$ cat config.mk
export PLATFORM = asap7
export DESIGN_NAME = bit_deserializer
export DESIGN_NICKNAME = d
export VERILOG_FILES = /design/src/rtl/bit_deserializer_pkg.sv /design/src/rtl/deser_shift_capture.sv /design/src/rtl/bit_deserializer.sv
export SDC_FILE = /design/constraint.sdc
export NUM_CORES = 1
export LEC_CHECK = 0
export ABC_AREA = 1
export BUFFER_PORTS_ARGS = -buffer_cell BUFx2_ASAP7_75t_R
export CAP_MARGIN = 20
export CORE_ASPECT_RATIO = 0.6
export CORE_MARGIN = 2
export CORE_UTILIZATION = 57
export CORNER = TC
export CTS_CLUSTER_SIZE = 16
export DETAILED_ROUTE_END_ITERATION = 12
export PLACE_DENSITY = 0.86
export SLEW_MARGIN = 20
export SYNTH_ARGS = -nofsm -noshare
export SYNTH_HDL_FRONTEND = slang
export SYNTH_SLANG_ARGS = --single-unit
$ cat constraint.sdc
# times in ps, capacitances in fF
create_clock -name clk_i -period 275 [get_ports clk_i]
set_input_delay 55 -clock clk_i [delete_from_list [all_inputs] [get_ports clk_i]]
set_output_delay 55 -clock clk_i [all_outputs]
set_load 2 [all_outputs]
$ cat src/rtl/bit_deserializer_pkg.sv
// Shared definitions for the serial link receive path (and the word serializer).
//   state_e      : receive FSM states
//   MAX_FRAME    : widest frame (32 data bits + parity) the helpers accept
//   parity_even  : bit that makes the vector's ones-count even; a received
//                  frame with correct even parity therefore reduces to 0
package bit_deserializer_pkg;

  typedef enum logic {
    IDLE  = 1'b0,
    SHIFT = 1'b1
  } state_e;

  localparam int unsigned MAX_FRAME = 33;

  function automatic logic parity_even(input logic [MAX_FRAME-1:0] v);
    return ^v;
  endfunction

endpackage

$ cat src/rtl/deser_shift_capture.sv
// Shift register and bit counter for one serial frame.
//   clk_i, rst_i : clock, synchronous active-high reset
//   i_start      : bit strobe with start-of-frame; i_bit becomes frame bit 0
//   i_shift      : bit strobe inside a frame; i_bit appended
//   i_bit        : serial data bit
//   o_word       : data bits of the frame including this cycle's bit (MSB_FIRST-aware)
//   o_par_bit    : parity bit of the frame including this cycle's bit (0 when PARITY_EN=0)
//   o_done       : this cycle's strobe completes the frame (combinational pulse)
module deser_shift_capture #(
  parameter int unsigned WIDTH     = 8,
  parameter int unsigned MSB_FIRST = 1,
  parameter int unsigned PARITY_EN = 0
) (
  input  logic             clk_i,
  input  logic             rst_i,
  input  logic             i_start,
  input  logic             i_shift,
  input  logic             i_bit,
  output logic [WIDTH-1:0] o_word,
  output logic             o_par_bit,
  output logic             o_done
);

  localparam int unsigned N  = WIDTH + PARITY_EN;
  localparam int unsigned CW = $clog2(N + 1);

  logic [N-1:0]     r_sr;
  logic [N-1:0]     w_sr_next;
  logic [CW-1:0]    r_cnt;
  logic [CW-1:0]    w_cnt_next;
  logic [WIDTH-1:0] w_frame;

  // Bits enter at the LSB, so after N bits the first received bit sits at
  // r_sr[N-1] and any parity bit at r_sr[0].
  always_comb begin
    w_sr_next  = r_sr;
    w_cnt_next = r_cnt;
    o_done     = 1'b0;
    if (i_start) begin
      w_sr_next  = {{(N-1){1'b0}}, i_bit};
      w_cnt_next = CW'(1);
    end else if (i_shift) begin
      w_sr_next = {r_sr[N-2:0], i_bit};
      if (r_cnt == CW'(N - 1)) begin
        o_done     = 1'b1;
        w_cnt_next = '0;
      end else begin
        w_cnt_next = r_cnt + CW'(1);
      end
    end
  end

  // The word is taken from the next-state value so the top can register it
  // on the same edge as the final strobe.
  always_comb begin
    w_frame   = w_sr_next[N-1 -: WIDTH];
    o_word    = '0;
    for (int unsigned i = 0; i < WIDTH; i++) begin
      o_word[i] = (MSB_FIRST != 0) ? w_frame[i] : w_frame[WIDTH-1-i];
    end
    o_par_bit = (PARITY_EN != 0) ? w_sr_next[0] : 1'b0;
  end

  always_ff @(posedge clk_i) begin
    if (rst_i) begin
      r_sr  <= '0;
      r_cnt <= '0;
    end else begin
      r_sr  <= w_sr_next;
      r_cnt <= w_cnt_next;
    end
  end

endmodule

$ cat src/rtl/bit_deserializer.sv
// Receive end of the single-bit serial link: assembles WIDTH data bits (plus an
// optional even-parity bit) into a word held in a one-entry valid/ready buffer.
//   clk_i, rst_i       : clock, synchronous active-high reset
//   enable_i           : 0 freezes frame progress and ignores bit inputs
//   sof_i, bit_i,
//   bit_valid_i        : serial stream; a bit is taken when enable_i && bit_valid_i
//   data_o, valid_o,
//   ready_i            : word output, consumed when valid_o && ready_i
//   parity_err_o       : sticky, word delivered with bad parity
//   overrun_o          : sticky, completed word dropped because the buffer was full
//   clear_i            : clears both sticky flags (a same-cycle set wins)
module bit_deserializer
  import bit_deserializer_pkg::*;
#(
  parameter int unsigned WIDTH     = 8,
  parameter int unsigned MSB_FIRST = 1,
  parameter int unsigned PARITY_EN = 0
) (
  input  logic             clk_i,
  input  logic             rst_i,
  input  logic             enable_i,
  input  logic             sof_i,
  input  logic             bit_i,
  input  logic             bit_valid_i,
  output logic [WIDTH-1:0] data_o,
  output logic             valid_o,
  input  logic             ready_i,
  output logic             parity_err_o,
  output logic             overrun_o,
  input  logic             clear_i
);

  state_e           r_state;
  state_e           w_state_next;
  logic             w_strobe;
  logic             w_start;
  logic             w_shift;
  logic [WIDTH-1:0] w_word;
  logic             w_par_bit;
  logic             w_done;
  logic             w_load;
  logic             w_drop;
  logic             w_par_bad;
  logic [WIDTH-1:0] r_data;
  logic             r_valid;
  logic             r_perr;
  logic             r_ovr;

  // sof_i restarts a frame from any state; plain strobes only count in SHIFT.
  assign w_strobe = enable_i & bit_valid_i;
  assign w_start  = w_strobe & sof_i;
  assign w_shift  = w_strobe & ~sof_i & (r_state == SHIFT);

  deser_shift_capture #(
    .WIDTH    (WIDTH),
    .MSB_FIRST(MSB_FIRST),
    .PARITY_EN(PARITY_EN)
  ) u_capture (
    .clk_i    (clk_i),
    .rst_i    (rst_i),
    .i_start  (w_start),
    .i_shift  (w_shift),
    .i_bit    (bit_i),
    .o_word   (w_word),
    .o_par_bit(w_par_bit),
    .o_done   (w_done)
  );

  always_comb begin
    w_state_next = r_state;
    if (w_start) begin
      w_state_next = SHIFT;
    end else if (w_done) begin
      w_state_next = IDLE;
    end
  end

  always_ff @(posedge clk_i) begin
    if (rst_i) begin
      r_state <= IDLE;
    end else begin
      r_state <= w_state_next;
    end
  end

  // A completion may load in the same cycle the held word is accepted.
  assign w_load    = w_done & (~r_valid | ready_i);
  assign w_drop    = w_done & r_valid & ~ready_i;
  assign w_par_bad = (PARITY_EN != 0) && parity_even(MAX_FRAME'({w_word, w_par_bit}));

  always_ff @(posedge clk_i) begin
    if (rst_i) begin
      r_data  <= '0;
      r_valid <= 1'b0;
      r_perr  <= 1'b0;
      r_ovr   <= 1'b0;
    end else begin
      if (w_load) begin
        r_data  <= w_word;
        r_valid <= 1'b1;
      end else if (r_valid && ready_i) begin
        r_valid <= 1'b0;
      end
      if (w_load && w_par_bad) begin
        r_perr <= 1'b1;
      end else if (clear_i) begin
        r_perr <= 1'b0;
      end
      if (w_drop) begin
        r_ovr <= 1'b1;
      end else if (clear_i) begin
        r_ovr <= 1'b0;
      end
    end
  end

  assign data_o       = r_data;
  assign valid_o      = r_valid;
  assign parity_err_o = r_perr;
  assign overrun_o    = r_ovr;

endmodule

==> flow_summary_export.csv <==
group,metric,value,unit
drt,dr_total_vias,1093,
logic_synthesis,synth.ff_latch_count,23,
logic_synthesis,async_flop_share,0,%
logic_synthesis,synth.lib_cells_used.distinct,19,
final_layout,post_route_cells_drive_above_1_share,28.8,%
logic_synthesis,yosys_most_used_dff,"DFFHQNx1",
logic_synthesis,fraction_of_the_mapped_netlist_area_in_adder_cells,0,%
global_routing,via_count_of_the_first_global_routing_pass,1026,
logic_synthesis,synth_simple_gate_area_share,37.0,%
logic_synthesis,cells_after_synth,145,
cts,clockBufferDepth,2,
global_routing,grt_pass1_wl,494,um
cts,cts_tree,"done",
final_layout,post_layout_nonfiller_instances,193,
hold_path,hold_removal_path_class,"in2reg",
critical_path,worstSetupEndpointType,"flop",
logic_synthesis,synthesis.nets,153,
drt,initial_drc_count,14,
global_routing,global_route.overflow_total,0,
global_routing,pin_count_of_the_biggest_net_entering_global_routing,14,
cts,clkSlewWorstSetupHoldPaths,41,ps
cts,clk_root_buffer_cell,"BUFx2",
critical_path,slowest_delay,80,ps
critical_path,crit_path_cell_trace,"INVx1 > OAI21x1 > NAND2x1 > NAND2x1 > NAND2x1 > AOI21x1",
timing,layout_min_cycle_time,243,ps
final_layout,layout.cells.most_common_list,"INVx1 (28), NAND2x1 (26), DFFHQNx1 (23), BUFx2 (20), AND2x2 (11)",
logic_synthesis,post_synth.cell_area_avg,0.124,sq um
timing,worst-slew-pin-transition,90.7,ps
timing,fin_setup_tns,0,ps
logic_synthesis,yosysTopAreaCellShare,37.3,%
final_layout,area_delta_synth_final,12.9,%
placement,io_buffers,17,
placement,cell_count_after_placement,189,
timing,finalHoldViolCount,0,
cts,cts_resized,0,
timing,rsz0062_at_grt,"false",
critical_path,crit-reg2reg-launch,"r_state",
hold_path,timing.hold.worst_path_depth,3,
final_layout,design.final.nets,172,
logic_synthesis,synth-compound-area-share,15.6,%
cts,clk_latency,50,ps
hold_path,hold_path_startpoint,"clear_i",
critical_path,cp.required,310,ps
critical_path,critical_path_fanouts_max,8,
cts,clock_sink_count,23,
floorplan,die_h,8.35,um
critical_path,setup.reg_to_reg.worst_slack,32,ps
timing,maxSlewHeadroom,71.7,%
logic_synthesis,synth_area_leaders,"DFFHQNx1 (37%), NAND2x1 (13%), NAND3x1 (8.0%)",
critical_path,timing.critical_path.arrival,278,ps
critical_path,critical-path-slowest-cell,"DFFHQNx1",
logic_synthesis,synth_comb_area_leader,"simple AND/OR/NAND/NOR gates",
logic_synthesis,synthesis.area,18.0,sq um
drt,ant_nets,0,
drt,finalWirelength,293,um
drt,routed-wl-m4,29,um
drt,drc_errors_left,0,
drt,viasPerCell,5.66,
cts,post_cts_hold_buffer_count,0,
cts,cts.repair_timing.setup_buffer_count,0,
floorplan,num_io_pins,19,
global_routing,track_usage,4.23,%
floorplan,core-area,29.1,sq um
job,max_cap_violations,0,
timing,final.period_utilization,88.3,%
critical_path,critPathBufInv,1,
drt,average_wire_per_cell_in_the_routed_design,1.52,um
critical_path,critPathMostFrequentCell,"NAND2x1",
logic_synthesis,seq_area_frac_synth,37.3,%
critical_path,r2r-end,"data_o[4]",
drt,detail_route.first_pass.iterations,2,
floorplan,die_w,11.3,um
cts,total_cts_buffers,3,
logic_synthesis,synth-xor-area-share,0.892,%
drt,routed-wl-m3,128,um
power,leakage,17.6,nW
logic_synthesis,yosysWarningCount,1,
drt,route.layer.m2.wl,126,um
critical_path,timing.reg2reg.worst_path_depth,6,
final_layout,antenna_cells_inserted,0,
hold_path,timing.hold.worst_endpoint,"overrun_o",
critical_path,crit_type,"reg2reg",
power,power.ir.vdd_worst,0.00300,V
status,outcome,"complete, no violations",
floorplan,area_of_the_die,93.9,sq um
placement,gpl_congestion,0.518,
cts,htreeDepth,1,
floorplan,initial_core_utilization,61.8,%
placement,detailedPlacementHpwl,243,um
timing,fmax,4.12,GHz
floorplan,floorplan.rows,15,
final_layout,fill_cells,146,
timing,timing.final.max_slew_violations,0,
critical_path,critical_path.startpoint_type,"flop",
final_layout,layout.cells.most_common,"INVx1",
logic_synthesis,netlist.top_cell.by_area,"DFFHQNx1",
critical_path,worst_path_dominant_cell_family,"flip-flops",
timing,clock-skew-final,6.12,ps
timing,setup_viol_count_final,0,
power,power-per-cell-area,8340,nW/um^2
flip-flops by register name, summed over array words and instances, names as in the netlist:
register         cells
data_o               8
overrun_o            1
r_state              1
u_capture.r_cnt      4
u_capture.r_sr       8
valid_o              1
per-stage QoR:
stage	worst slack [ps]	hold WS (ps)	instance area (sq um)	utilization, %	power, mW
global placement	43.1	62.6	19.9	68.3	0.117
floorplan	65.3	70.5	18.0	-	0.115
finish	32.3	27.0	20.3	69.8	0.169
global route	22.6	25.5	20.3	69.8	0.174
CTS	32.4	27.1	20.3	69.8	0.170
detailed placement	36.6	63.7	19.9	68.3	0.118
report_power, final:
part           internal, mW  total [mW]  switching [mW]
clock network        0.0265      0.0562          0.0297
logic               0.00453      0.0133         0.00874
registers            0.0989      0.0997        0.000756
worst max-delay path by stage:
stage | slack (ps) | depth (start not counted) | from | to
finish | 32 | 6 | r_state | data_o[4]
global route | 23 | 6 | r_state | data_o[4]
CTS | 32 | 6 | r_state | data_o[4]
detailed placement | 37 | 6 | r_state | data_o[1]
global placement | 43 | 6 | r_state | data_o[4]
floorplan | 65 | 7 | r_state | data_o[1]
cells by family (layout without fill, tap and decap cells):
logic type	Yosys count	in the layout
AO/OA/AOI/OAI	25	25
XOR/XNOR	1	1
buffers and inverters	33	51
flip-flops	23	23
other	1	1
AND/OR/NAND/NOR	62	62
layer usage:
| layer | track usage (%) | up-vias | part of all wire (%) |
|---|---|---|---|
| M4 | 2.33 | 12 | 9.9 |
| M2 | 9.48 | 559 | 43 |
| M5 | 1.09 | 0 | 3.1 |
| M3 | 7.70 | 51 | 44 |
| M7 | 0 | - | 0 |
| M1 | - | 471 | - |
| M6 | 0 | 0 | 0 |
synth_stat cells (2+ instances only):
cell and number:
BUFx3 2, NAND2x1 26, INVx1 28, OAI21x1 9, AOI21x1 9, NAND2x2 3
NOR2x1 8, NAND3x1 9, OA21x2 6, NOR2x2 2, BUFx2 3, DFFHQNx1 23
AND2x2 11
final cells by class:
class                      count  area (sq um)  area share [%]
inverter                      28          1.22            6.03
multi-input combinational     88          9.61            47.3
sequential                    23          6.71            33.0
timing repair buffer          19          1.41            6.97
clock buffer                   4         0.423            2.08
tie                            1        0.0437           0.216
tap                           30         0.875            4.31
worst reg2reg max path, stage delays in order (launching register included):
cell      delay (ps)
DFFHQNx1          80
INVx1             27
OAI21x1           52
NAND2x1           20
NAND2x1           23
NAND2x1           13
AOI21x1           15
Note: power is estimated with default switching activity, not from simulation.
